--- config.mk ---
export PLATFORM = ihp-sg13g2
export DESIGN_NAME = regfile_wb_arbiter
export DESIGN_NICKNAME = d
export VERILOG_FILES = /design/src/rtl/regfile_pkg.sv /design/src/rtl/rr_pick.sv /design/src/rtl/regfile_wb_arbiter.sv
export SDC_FILE = /design/constraint.sdc
export NUM_CORES = 1
export LEC_CHECK = 0
export BUFFER_PORTS_ARGS = -buffer_cell sg13g2_buf_2
export CORE_UTILIZATION = 45
export DETAILED_ROUTE_END_ITERATION = 8
export HOLD_SLACK_MARGIN = 0.12
export PLACE_DENSITY = 0.86
export SETUP_SLACK_MARGIN = 0.2
export SLEW_MARGIN = 25
export SYNTH_ARGS = -nofsm -noshare
export SYNTH_HDL_FRONTEND = slang
export SYNTH_SLANG_ARGS = --single-unit
--- constraint.sdc ---
create_clock -name clk -period 1.8 [get_ports clk]
set_clock_uncertainty 0.05 [all_clocks]
set_input_delay 0.36 -clock clk [delete_from_list [all_inputs] [get_ports clk]]
set_output_delay 0.36 -clock clk [all_outputs]
set_load 0.01 [all_outputs]
--- src/rtl/regfile_pkg.sv ---
// -----------------------------------------------------------------------------
// regfile_pkg
// Shared constants and types for the 32x32 register file and its write-back
// arbiter.
//   RF_AW / RF_DW : register address / data width
//   RF_NREGS      : number of architectural registers
//   RF_ZERO_REG   : index of the hard-wired zero register (writes dropped)
//   RF_NREQ       : default number of write-back producers
//   req_idx_t     : requester index type for the default producer count
// -----------------------------------------------------------------------------
package regfile_pkg;

   localparam int RF_AW       = 5;
   localparam int RF_DW       = 32;
   localparam int RF_NREGS    = 32;
   localparam int RF_ZERO_REG = 0;
   localparam int RF_NREQ     = 3;

   typedef logic [$clog2(RF_NREQ)-1:0] req_idx_t;

endpackage

--- src/rtl/rr_pick.sv ---
// -----------------------------------------------------------------------------
// rr_pick
// Combinational one-hot picker. The search starts at (i_ptr+1) mod N and
// wraps, so the requester just after the pointer has highest priority.
// Tying i_ptr to N-1 gives plain fixed priority (index 0 first).
// Ports:
//   i_req [N]  : request vector
//   i_ptr [PW] : last-granted index
//   o_gnt [N]  : one-hot grant (zero when no request)
//   o_idx [PW] : binary index of the granted requester
//   o_any      : a grant was issued
// -----------------------------------------------------------------------------
module rr_pick #(
   parameter int N  = 3,
   parameter int PW = 2
) (
   input  logic [N-1:0]  i_req,
   input  logic [PW-1:0] i_ptr,
   output logic [N-1:0]  o_gnt,
   output logic [PW-1:0] o_idx,
   output logic          o_any
);

   always_comb begin
      int   j;
      logic found;
      j     = 0;
      found = 1'b0;
      o_gnt = '0;
      o_idx = '0;
      for (int k = 1; k <= N; k++) begin
         j = (int'(i_ptr) + k) % N;
         if (!found && i_req[j]) begin
            o_gnt[j] = 1'b1;
            o_idx    = PW'(j);
            found    = 1'b1;
         end
      end
      o_any = found;
   end

endmodule

--- src/rtl/regfile_wb_arbiter.sv ---
// -----------------------------------------------------------------------------
// regfile_wb_arbiter
// Write-back arbiter for the register file's single write port. Grants at most
// one producer per cycle (valid/ready) and registers the winner onto
// w_en/write_addr/write_data/grant_id one cycle later.
// Compile-time option: RF_ARB_RR_EN defined -> round-robin arbitration with a
// last-grant pointer; undefined -> fixed priority, lowest index wins.
// Ports:
//   clk, reset (sync, active high), stall (blocks all grants)
//   req_valid/req_ready [NREQ], req_addr [NREQ*AW], req_data [NREQ*DW]
//   w_en, write_addr, write_data : register-file write port
//   pend_valid : in-flight write for hazard detection (same as w_en)
//   grant_id   : requester that produced the current output slot
// -----------------------------------------------------------------------------
module regfile_wb_arbiter
   import regfile_pkg::*;
#(
   parameter int NREQ = RF_NREQ,
   parameter int AW   = RF_AW,
   parameter int DW   = RF_DW,
   localparam int IW  = (NREQ > 1) ? $clog2(NREQ) : 1
) (
   input  logic                 clk,
   input  logic                 reset,
   input  logic                 stall,
   input  logic [NREQ-1:0]      req_valid,
   output logic [NREQ-1:0]      req_ready,
   input  logic [NREQ*AW-1:0]   req_addr,
   input  logic [NREQ*DW-1:0]   req_data,
   output logic                 w_en,
   output logic [AW-1:0]        write_addr,
   output logic [DW-1:0]        write_data,
   output logic                 pend_valid,
   output logic [IW-1:0]        grant_id
);

   logic [NREQ-1:0] w_req;
   logic [NREQ-1:0] w_gnt;
   logic [IW-1:0]   w_idx;
   logic [IW-1:0]   w_ptr;
   logic            w_any;
   logic [AW-1:0]   w_sel_addr;
   logic [DW-1:0]   w_sel_data;

   logic            r_wen;
   logic [AW-1:0]   r_addr;
   logic [DW-1:0]   r_data;
   logic [IW-1:0]   r_gid;

   // Reset is folded in here so no handshake completes in a reset cycle.
   assign w_req = (stall || reset) ? '0 : req_valid;

   rr_pick #(
      .N  (NREQ),
      .PW (IW)
   ) u_pick (
      .i_req (w_req),
      .i_ptr (w_ptr),
      .o_gnt (w_gnt),
      .o_idx (w_idx),
      .o_any (w_any)
   );

`ifdef RF_ARB_RR_EN
   logic [IW-1:0] r_ptr;

   // Pointer follows every transfer, including dropped zero-register writes.
   always_ff @(posedge clk) begin
      if (reset) begin
         r_ptr <= IW'(NREQ - 1);
      end else if (w_any) begin
         r_ptr <= w_idx;
      end
   end

   assign w_ptr = r_ptr;
`else
   assign w_ptr = IW'(NREQ - 1);
`endif

   assign w_sel_addr = req_addr[int'(w_idx)*AW +: AW];
   assign w_sel_data = req_data[int'(w_idx)*DW +: DW];

   // Output slot: a zero-register write still completes its handshake and
   // records grant_id, but never raises the write enable.
   always_ff @(posedge clk) begin
      if (reset) begin
         r_wen  <= 1'b0;
         r_addr <= '0;
         r_data <= '0;
         r_gid  <= '0;
      end else if (w_any) begin
         r_wen  <= (w_sel_addr != AW'(RF_ZERO_REG));
         r_addr <= w_sel_addr;
         r_data <= w_sel_data;
         r_gid  <= w_idx;
      end else begin
         r_wen  <= 1'b0;
      end
   end

   assign req_ready  = w_gnt;
   assign w_en       = r_wen;
   assign pend_valid = r_wen;
   assign write_addr = r_addr;
   assign write_data = r_data;
   assign grant_id   = r_gid;

endmodule

# Word level (Yosys, flattened, before mapping)
# Cells that the tools add are included.
[word_totals] ff_bits=40 input_bits=117 out_inout_bits=44 wordCells=24
[classes] mul=1 shifts=2 muxes=9 bitwise=1 n_reduce_logical=7
[op_table] cell="$shiftx A96 B8 Y32" count=1
[op_table] cell="$shiftx A15 B6 Y5" count=1
[op_table] cell="$mux W3" count=2
[op_table] cell="$mul A2 B3 Y5 const B" count=1
[op_table] cell="$mux W1" count=5
[op_table] cell="$reduce_bool A5 Y1" count=1
[op_table] cell="$mux W2" count=2
[op_table] cell="$logic_and A1 B1 Y1" count=2
[op_table] cell="$logic_not A1 Y1" count=2
[op_table] cell="$reduce_or A2 Y1" count=1
[op_table] cell="$logic_or A1 B1 Y1" count=1
[op_table] cell="$not A1 Y1" count=1

# Logic depth before layout (Yosys ltp)
# Gate-level depths: netlist (run 1).
[logic_depth] ltp_word=12 mapped_depth=7

# Hierarchy
# From an unflattened synthesis (run 1), not the netlist that was laid out.
[hier_totals] hier_cells=284 area_unflattened_um2=4601.7
[modules_own_cells] mod="regfile_wb_arbiter" n_inst=1 cells_per_inst=268 area_per_inst_um2=4463.8 seq_area_each_um2=1959.6
[modules_own_cells] mod="rr_pick" n_inst=1 cells_per_inst=16 area_per_inst_um2=137.9 seq_area_each_um2=0.0

# Worst setup path after synthesis (run 1)
# No wires, ideal clock.
[synth_path] path_kind="input-to-output" start="input port req_valid[2]" end="output port req_ready[2]" t_arrival_ns=0.840 required_time_ns=1.390 setup_slack_ns=0.550 cell_stages=6 cell_sequence="nor2b_2 nand3b_1 buf_2 buf_8 buf_8 inv_1"
[synth_between] elab_chain_cells=3
[synth_rtl] element="start, declared" line="regfile_wb_arbiter.sv:26" rtl="input logic [NREQ-1:0] req_valid,"
[synth_rtl] element="$mux W3" line="regfile_wb_arbiter.sv:51" rtl="assign w_req = (stall || reset) ? '0 : req_valid;"
[synth_rtl] element="$logic_and A1 B1 Y1" line="rr_pick.sv:33" rtl="if (!found && i_req[j]) begin"
[synth_rtl] element="$mux W3" line="rr_pick.sv:33"
[synth_rtl] element="end, declared" line="regfile_wb_arbiter.sv:27" rtl="output logic [NREQ-1:0] req_ready,"
# No other way between the ends.

# Worst setup path after layout (run 1)
[layout_path] start="input port reset" end="output port req_ready[2]"
[layout_between] elab_chain_cells=9
[layout_rtl] element="start, declared" line="regfile_wb_arbiter.sv:24" rtl="input logic reset,"
[layout_rtl] element="$logic_or A1 B1 Y1 *" line="regfile_wb_arbiter.sv:51"
[layout_rtl] element="$mux W3 *" line="regfile_wb_arbiter.sv:51"
[layout_rtl] element="$mux W1" line="rr_pick.sv:33"
[layout_rtl] element="$logic_not A1 Y1" line="rr_pick.sv:33"
[layout_rtl] element="$logic_and A1 B1 Y1" line="rr_pick.sv:33"
[layout_rtl] element="$mux W1" line="rr_pick.sv:33"
[layout_rtl] element="$logic_not A1 Y1" line="rr_pick.sv:33"
[layout_rtl] element="$logic_and A1 B1 Y1 *" line="rr_pick.sv:33"
[layout_rtl] element="$mux W3 *" line="rr_pick.sv:33"
# Mark *: on every way between the ends. The rest lies on a longest branch, timed or not.

==> results of run 1 <==
==> per-layer routing <==
metal	GRT usage, %	wire (um)
Metal5	0	13
Metal4	0.4311	939
Metal3	14.32	5992
Metal2	26.61	7606
==> area by class of cell <==
class,count,area (um2)
timing repair buffer,214,1854
sequential,40,1960
fill,577,3992
inverter,2,10.89
tie,40,290.3
clock buffer,9,130.6
multi-input combinational,207,2393
==> kinds of logic after synthesis <==
logic type / count (synthesis) / synth area share (%)
AO/OA/AOI/OAI: 113 / 25.04
other: 1 / 0.1475
buffers and inverters: 40 / 11.39
flip-flops: 40 / 39.82
AND/OR/NAND/NOR: 93 / 23.23
multiplexers: 1 / 0.3687
==> flip-flops by register name (all words and copies together), names as in the netlist <==
| register | count |
|---|---|
| grant_id | 2 |
| write_addr | 5 |
| write_data | 32 |
| pend_valid | 1 |
==> through the flow <==
stage / util [%] / cells / area, um2 / power (mW)
finish: 62.45 / 512 / 6639 / 2.034
global route: 62.45 / 512 / 6639 / 2.114
CTS: 62.45 / 512 / 6639 / 2.040
detailed placement: 61.22 / 503 / 6508 / 1.661
global placement: 61.22 / 503 / 6508 / 1.650
floorplan: - / 327 / 5204 / 1.492
==> cells in the mapped netlist <==
master / number / share of area [%]
a221oi_1: 38 / 11
and2_1: 1 / 0.18
and3_1: 37 / 9.6
buf_1: 12 / 1.8
buf_2: 6 / 1.1
buf_4: 7 / 2.1
buf_8: 13 / 6.2
dfrbpq_1: 40 / 40
inv_1: 2 / 0.22
mux2_1: 1 / 0.37
nand2_2: 1 / 0.22
nand2b_1: 2 / 0.37
nand3b_1: 38 / 9.8
nor2_1: 3 / 0.44
nor2_2: 2 / 0.44
nor2b_2: 4 / 1.0
nor3_1: 1 / 0.18
nor3_2: 1 / 0.33
nor4_1: 3 / 0.66
o21ai_1: 75 / 14
tiehi: 1 / 0.15
==> how the worst max path moves through the flow <==
stage	to	start
2_1_floorplan	req_ready[2]	req_valid[2]
3_3_place_gp	write_data[7]	reset
3_5_place_dp	write_data[6]	reset
4_1_cts	req_ready[2]	reset
5_1_grt	req_ready[2]	req_valid[0]
6_report	req_ready[2]	reset
==> placed cells by master (no fill, tap or decap), types with 3 or more instances in the layout <==
cell type,netlist,routed
a221oi_1,38,38
and3_1,37,37
buf_1,12,51
buf_2,6,162
buf_4,7,10
dfrbpq_1,40,40
nand3b_1,38,38
nor2_1,3,3
nor2b_2,4,4
nor4_1,3,3
o21ai_1,75,75
tiehi,1,40
==> worst min-delay path, delay by kind of cell (launching register included) <==
family | cells | cell delay (ns)
compound gates | 1 | 0.04
flops | 1 | 0.18
simple gates | 1 | 0.05
==> where the power goes <==
part           switching [mW]  internal (mW)
Sequential             0.0233           1.28
Clock                   0.199          0.183
Combinational           0.175          0.172
Total                   0.397           1.64
==> impl_metrics.env, run 1 <==
export IMPL_yosysWarnings=1
export IMPL_ys_types=21
export IMPL_crit_path_top_delay_cell="buf_1"
export IMPL_ios=161
export IMPL_die_area_um2=19480
export IMPL_drv_fanout=0
export IMPL_pre_cts_ws_ns=0.2592
export IMPL_whs_ns=0.2490
export IMPL_drt_iter0_drc=249
export IMPL_crit_arrival_ns=1.09
export IMPL_reg2regPathDepth=2
export IMPL_whs_path_depth=2
export IMPL_rows=27
export IMPL_syn_inst=288
export IMPL_gp_congestion=0.5905
export IMPL_rrSetupSlack_ns=1.25
export IMPL_vias=3166
export IMPL_critical_path_class="in2out"
export IMPL_die_x_um=139.6
export IMPL_final_antenna_net_count=0
export IMPL_p_leak_nw=285.4
export IMPL_cp_required_ns=1.39
export IMPL_portBuffers=160
export IMPL_worst_path_stages=6
export IMPL_tap_cells=0
export IMPL_outcome="completed"
export IMPL_fin_nets=631
export IMPL_startpoint_type="input pin"
export IMPL_ys_seq_area_share_pct=39.82
export IMPL_cts_path_max_buffers=2
export IMPL_cts_tree="built"
export IMPL_slew_headroom_pct=91.28
export IMPL_cts_root_buffer="buf_4"
export IMPL_hold_viol_final=0
export IMPL_path_cells="buf_2 > buf_1 > nand3b_1 > buf_1 > inv_1 > buf_2"
export IMPL_first_global_vias=3160
export IMPL_insertion_delay_ns=0.23
export IMPL_numCtsBuffers=9
export IMPL_viasPerCell=6.184
export IMPL_timing_rr_end="write_data[1]"
export IMPL_firstDrtPassIters=5
export IMPL_tightest_slew_ns=0.2185
export IMPL_avgRoutedWirePerCell_um=28.42
export IMPL_drive_above_1_share_pct=35.16
export IMPL_hold_end="write_data[26]"
export IMPL_grt_pass1_wl_um=21650
export IMPL_grt_start_max_net_pins=9
export IMPL_critical_path_top_delay_family="buffers and inverters"
export IMPL_synth_seq_cells=40
export IMPL_avgSynthCellArea_um2=17.09
export IMPL_holdCritPathClass="reg2reg"
export IMPL_finalSetupViolations=0
export IMPL_dp_hpwl_um=12190
export IMPL_crit_buf_inv=5
export IMPL_worst_slack_ns=0.2951
export IMPL_core_area_um2=10630
export IMPL_antennaDiodeCount=0
export IMPL_min_delay_start="write_data[26]"
export IMPL_setup_tns_ns=0
export IMPL_cp_max_fo=8
export IMPL_netlist_area_um2=4921
export IMPL_period_share_pct=83.61
export IMPL_period_needed_ns=1.505
export IMPL_wl_um=14550
export IMPL_area_growth_pct=34.92
export IMPL_start_util_pct=46.29
export IMPL_peakVddDrop_mv=5.228
export IMPL_cts_sinks=40
export IMPL_cts_hold_buf=0
export IMPL_cts_clk_slew_worst_paths_ns=0.04
export IMPL_endpoint_kind="primary output"
export IMPL_postCtsResizedCells=0
export IMPL_rsz0062_at_grt="false"
export IMPL_crit_path_max_incr_delay_ns=0.20
export IMPL_antenna_found_initial=0
export IMPL_r2r_start="write_data[1]"
export IMPL_cap_violations=0
export IMPL_grt_overflow=0
export IMPL_fp_dieH_um=139.6
export IMPL_fmax_ghz=0.6645
export IMPL_drc=0
export IMPL_htree_levels=3
export IMPL_cts_setup_buffers=0
export IMPL_grt_total_usage_pct=9.940
export IMPL_p_per_area_nw_per_um2=306.3
export IMPL_slew_violations=0
(Power assumes the default switching activity.)
==> run 2: changes to the inputs <==
Settings changed: CORE_UTILIZATION 45 to 43.
Clock period 1.8 ns to 1.2 ns, I/O delays scaled along.
==> run 2 against run 1 <==
  * Routed wire length rose by 10%
  * Worst hold slack got worse by 0.070 ns
  * Via count rose by 3.8%
  * Critical path depth rose by 3
  * Worst setup slack got worse by 0.15 ns
  * Die area rose by 3.5%
  * Sequential cell count did not move
  * Combinational power rose by 98%
  * Global-route usage rose by 0.083 points
  * Cell area rose by 18%
  * Sequential share of layout area fell by 4.5 points
  * Utilization rose by 9.6 points
==> impl_metrics.env, run 2 (same netlist as run 1, synthesis figures left out) <==
export IMPL_outcome="completed"
export IMPL_peakVddDrop_mv=8.566
export IMPL_p_int_mw=2.587
export IMPL_final_antenna_net_count=0
export IMPL_wl_metal2_um=8593
export IMPL_insertion_delay_ns=0.22
export IMPL_area_growth_pct=59.33
export IMPL_drv_fanout=0
export IMPL_slew_headroom_pct=90.94
export IMPL_timing_rr_end="write_addr[2]"
export IMPL_p_seq_share_pct=60.9
export IMPL_die_x_um=142.0
export IMPL_grt_start_max_net_pins=9
export IMPL_switching_power_uw=625.8
export IMPL_hold_end="grant_id[1]"
export IMPL_period_share_pct=87.53
export IMPL_grt_total_usage_pct=10.02
export IMPL_start_util_pct=45.25
export IMPL_reg2regPathDepth=2
export IMPL_p_per_area_nw_per_um2=409.8
export IMPL_whs_path_depth=3
export IMPL_drt_iter0_drc=304
export IMPL_cts_clk_slew_worst_paths_ns=0.04
export IMPL_cts_root_buffer="buf_4"
export IMPL_slew_violations=0
export IMPL_antenna_found_initial=0
export IMPL_cts_path_max_buffers=2
export IMPL_cp_required_ns=1.24
export IMPL_cts_hold_buf=0
export IMPL_portBuffers=160
export IMPL_vias=3285
export IMPL_combinationalPowerShare_pct=21.4
export IMPL_drc=0
export IMPL_core_area_um2=10880
export IMPL_endpoint_kind="flip-flop"
export IMPL_clkPwrFrac_pct=17.8
export IMPL_rows=27
export IMPL_min_delay_start="stall"
export IMPL_period_needed_ns=1.050
export IMPL_wl_um=16030
export IMPL_grt_overflow=0
export IMPL_r2r_start="write_addr[2]"
export IMPL_fmax_ghz=0.9520
export IMPL_drive_above_1_share_pct=43.80
export IMPL_final_common_cell="buf_2"
export IMPL_layout_common_cells="buf_2 (174), o21ai_1 (75), dfrbpq_1 (40), tiehi (40)"
export IMPL_startpoint_type="input pin"
export IMPL_rsz0062_at_grt="true"
export IMPL_swShare_pct=19.48
export IMPL_gp_congestion=0.5700
export IMPL_ios=161
export IMPL_grt_pass1_wl_um=22460
export IMPL_cts_sinks=40
export IMPL_dpl_cell_count=518
export IMPL_first_global_vias=3282
export IMPL_tightest_slew_ns=0.2272
export IMPL_viasPerCell=5.995
export IMPL_firstDrtPassIters=4
export IMPL_cts_tree="built"
export IMPL_finalSetupViolations=0
export IMPL_cap_violations=0
export IMPL_fin_nets=667
export IMPL_final_cells=548
export IMPL_avgRoutedWirePerCell_um=29.25
export IMPL_htree_levels=3
export IMPL_rrSetupSlack_ns=0.66
export IMPL_tap_cells=0
export IMPL_p_leak_nw=262.1
export IMPL_whs_ns=0.1786
export IMPL_hold_viol_final=0
export IMPL_largest_reg_flops=32
export IMPL_routed_wl_metal3_um=6369
export IMPL_cp_max_fo=7
export IMPL_crit_arrival_ns=1.09
export IMPL_dp_hpwl_um=12580
export IMPL_numCtsBuffers=9
export IMPL_antennaDiodeCount=0
export IMPL_die_area_um2=20160
export IMPL_fp_dieH_um=142.0
export IMPL_holdCritPathClass="in2reg"
export IMPL_critical_path_class="in2reg"
export IMPL_wl_metal4_um=1052
-- run 2: cell count changes in the layout (fill, tap and decap cells not counted), sizes merged --
| cell | before | now |
|---|---|---|
| buf | 223 | 259 |
-- run 2: routing by layer --
layer | share of wire [%] | vias up | global-route usage, %
Metal5 | 0.081 | - | 0
Metal4 | 6.6 | 3 | 0.6922
Metal3 | 40 | 153 | 14.59
Metal2 | 54 | 1501 | 26.23
Metal1 | - | 1628 | -
-- run 2: metrics by stage --
stage | power [mW] | TNS, ns | instance area, um2 | util, % | setup WS [ns]
6_report | 3.213 | 0 | 7840 | 72.09 | 0.1496
5_1_grt | 3.335 | 0 | 7840 | 72.09 | 0.1120
2_1_floorplan | 2.237 | 0 | 5206 | - | 0.2051
3_5_place_dp | 2.556 | -0.2532 | 6940 | 63.81 | -0.03296
3_3_place_gp | 2.540 | -0.001733 | 6940 | 63.81 | -0.001676
4_1_cts | 3.146 | 0 | 7258 | 66.73 | 0.1648
-- run 2: timing repair --
| item | in CTS | in global routing |
|---|---|---|
| setup buffers | 12 | 9 |
| cloned | 0 | 0 |
| gates resized for setup | 8 | 55 |
| endpoints found under the setup margin | 3 | 41 |
| pin swaps | 3 | 26 |
-- run 2: worst max-delay path: stages --
cell and delay [ns]:
buf_16 0.05, nor2b_2 0.10, buf_1 0.08, nor2b_2 0.15, buf_8 0.11, buf_1 0.08, buf_1 0.08, a221oi_1 0.09
o21ai_1 0.11
-- run 2: how the worst max path moves through the flow --
stage	startpoint	slack (ns)	cells after the start	end
final	req_valid[2]	0.15	9	write_data[0]
after global placement	stall	-0.002	7	write_addr[4]
after floorplan	req_valid[2]	0.21	6	req_ready[2]
after CTS	req_valid[2]	0.16	6	req_ready[2]
after global routing	req_valid[2]	0.11	7	pend_valid
after detailed placement	stall	-0.03	7	write_data[7]
-- run 2: power by group through the flow --
stage / logic (mW) / registers, mW / clock network, mW
after global routing: 0.737 / 1.96 / 0.636
after global placement: 0.568 / 1.97 / 0
after detailed placement: 0.580 / 1.98 / 0
after CTS: 0.601 / 1.96 / 0.590
final: 0.686 / 1.96 / 0.571
after floorplan: 0.249 / 1.99 / 0
-- run 2: area by class of cell --
cell class	count	area [um2]
Clock buffer	9	130.6
Fill cell	510	3035
Inverter	2	18.14
Multi-Input combinational cell	207	2397
Sequential cell	40	1960
Tie cell	40	290.3
Timing Repair Buffer	250	3045
==> run 3: changes to the inputs <==
Settings changed: RECOVER_POWER set to 25.
==> run 3 against run 2 <==
  * Worst hold slack improved by 0.00083 ns
  * Global-route usage stayed put
  * Register-to-register slack about the same
  * Sequential power about the same
  * First-iteration DRC count shrank 5.6%
==> impl_metrics.env, run 3 (same netlist as run 1, synthesis figures left out) <==
export IMPL_outcome="completed"
export IMPL_period_needed_ns=1.053
export IMPL_utilization_pct=71.76
export IMPL_multi_input_area_um2=2397
export IMPL_tightest_slew_ns=0.2270
export IMPL_rows=27
export IMPL_critical_path_top_delay_family="compound AO/OA/AOI/OAI gates"
export IMPL_cts_tree="built"
export IMPL_vias=3286
export IMPL_crit_path_max_incr_delay_ns=0.21
export IMPL_grt_start_max_net_pins=9
export IMPL_antennaDiodeCount=0
export IMPL_crit_path_top_delay_cell="a221oi_1"
export IMPL_path_cells="buf_16 > nor2_2 > nand2_2 > buf_8 > buf_16 > a221oi_1 > a221oi_1"
export IMPL_viasPerCell=5.996
export IMPL_period_share_pct=87.77
export IMPL_dp_hpwl_um=12580
export IMPL_wl_metal2_um=8636
export IMPL_startpoint_type="input pin"
export IMPL_seqCellArea_um2=1960
export IMPL_drt_iter0_drc=287
export IMPL_antenna_found_initial=0
export IMPL_dpl_cell_count=518
export IMPL_grt_pass1_wl_um=22460
export IMPL_slew_violations=0
export IMPL_cts_root_buffer="buf_4"
export IMPL_n_fill_cell=511
export IMPL_drive_above_1_share_pct=40.15
export IMPL_cp_required_ns=1.23
export IMPL_fmax_ghz=0.9494
export IMPL_critical_path_class="in2reg"
export IMPL_p_per_area_nw_per_um2=410.6
export IMPL_wl_um=16060
export IMPL_start_util_pct=45.25
export IMPL_core_area_um2=10880
export IMPL_crit_buf_inv=3
export IMPL_endpoint_kind="flip-flop"
export IMPL_numCtsBuffers=9
export IMPL_grt_total_usage_pct=10.02
export IMPL_fin_nets=667
export IMPL_peakVddDrop_mv=8.620
export IMPL_p_leak_nw=263.3
export IMPL_cts_clk_slew_worst_paths_ns=0.04
export IMPL_hold_viol_final=0
export IMPL_cap_violations=0
export IMPL_insertion_delay_ns=0.22
export IMPL_final_cells=548
export IMPL_gp_congestion=0.5700
export IMPL_drv_fanout=0
export IMPL_largest_reg_flops=32
export IMPL_area_growth_pct=58.59
export IMPL_slew_headroom_pct=90.95
export IMPL_final_common_cell="buf_2"
export IMPL_avgRoutedWirePerCell_um=29.30
export IMPL_first_global_vias=3282
export IMPL_cp_max_fo=7
export IMPL_layout_common_cells="buf_2 (154), o21ai_1 (75), buf_1 (50)"
export IMPL_die_x_um=142.0
export IMPL_whs_ns=0.1794
export IMPL_htree_levels=3
export IMPL_routed_wl_metal3_um=6425
export IMPL_tap_cells=0
export IMPL_cts_path_max_buffers=2
export IMPL_cts_sinks=40
export IMPL_crit_arrival_ns=1.08
export IMPL_fp_dieH_um=142.0
export IMPL_die_area_um2=20160
export IMPL_setup_tns_ns=0
export IMPL_final_antenna_net_count=0
export IMPL_ios=161
export IMPL_firstDrtPassIters=4
export IMPL_drc=0
export IMPL_portBuffers=160
export IMPL_finalSetupViolations=0
export IMPL_holdCritPathClass="in2reg"
export IMPL_grt_overflow=0
export IMPL_wl_metal4_um=984
export IMPL_rsz0062_at_grt="true"
==> run 3: changes by cell type in the layout (fill, tap and decap cells not counted) <==
cell	change
buf_1	+20
buf_2	-20
==> run 3: stage by stage <==
step	area (um2)	total power, mW	worst slack [ns]
6_report	7804	3.204	0.1468
5_1_grt	7804	3.325	0.1107
4_1_cts	7258	3.146	0.1648
2_1_floorplan	5206	2.237	0.2051
3_5_place_dp	6940	2.556	-0.03296
3_3_place_gp	6940	2.540	-0.001676
==> run 3: final cells by class <==
cell class,instances,area share [%]
inverter,2,0.2325
sequential,40,25.11
clock buffer,9,1.674
tie,40,3.720
multi-input combinational,207,30.71
timing repair buffer,250,38.55
==> run 3: worst min-delay path, stage by stage <==
cell and delay (ns):
buf_8 0.06, nor2_1 0.07, nor3_1 0.04
==> run 3: power breakdown <==
group	switching, mW	internal (mW)
registers	0.0337	1.92
clock network	0.296	0.275
logic	0.296	0.382
==> run 3: path summary, 6_finish.rpt <==
check | startpoint | endpoint | slack, ns | cells past startpoint
worst min-delay path | stall | grant_id[1] | 0.18 | 3
worst max-delay path | reset | pend_valid | 0.15 | 7
worst min register to register | write_data[20] | write_data[20] | 0.25 | 2
worst max register to register | write_addr[3] | write_addr[3] | 0.66 | 2
==> run 3: what timing repair did <==
action,in CTS,in global routing
setup buffers,12,9
resized for setup,8,55
cloned,0,0
endpoints found under the setup margin,3,41
hold endpoints to repair,0,0
pin swaps,3,26
hold buffers,0,0
==> run 3: per-layer routing <==
| metal | track usage (%) | vias up | part of all wire, % |
|---|---|---|---|
| Metal1 | - | 1628 | - |
| Metal2 | 26.23 | 1512 | 54 |
| Metal3 | 14.59 | 144 | 40 |
| Metal4 | 0.6922 | 2 | 6.1 |
| Metal5 | 0 | - | 0.056 |
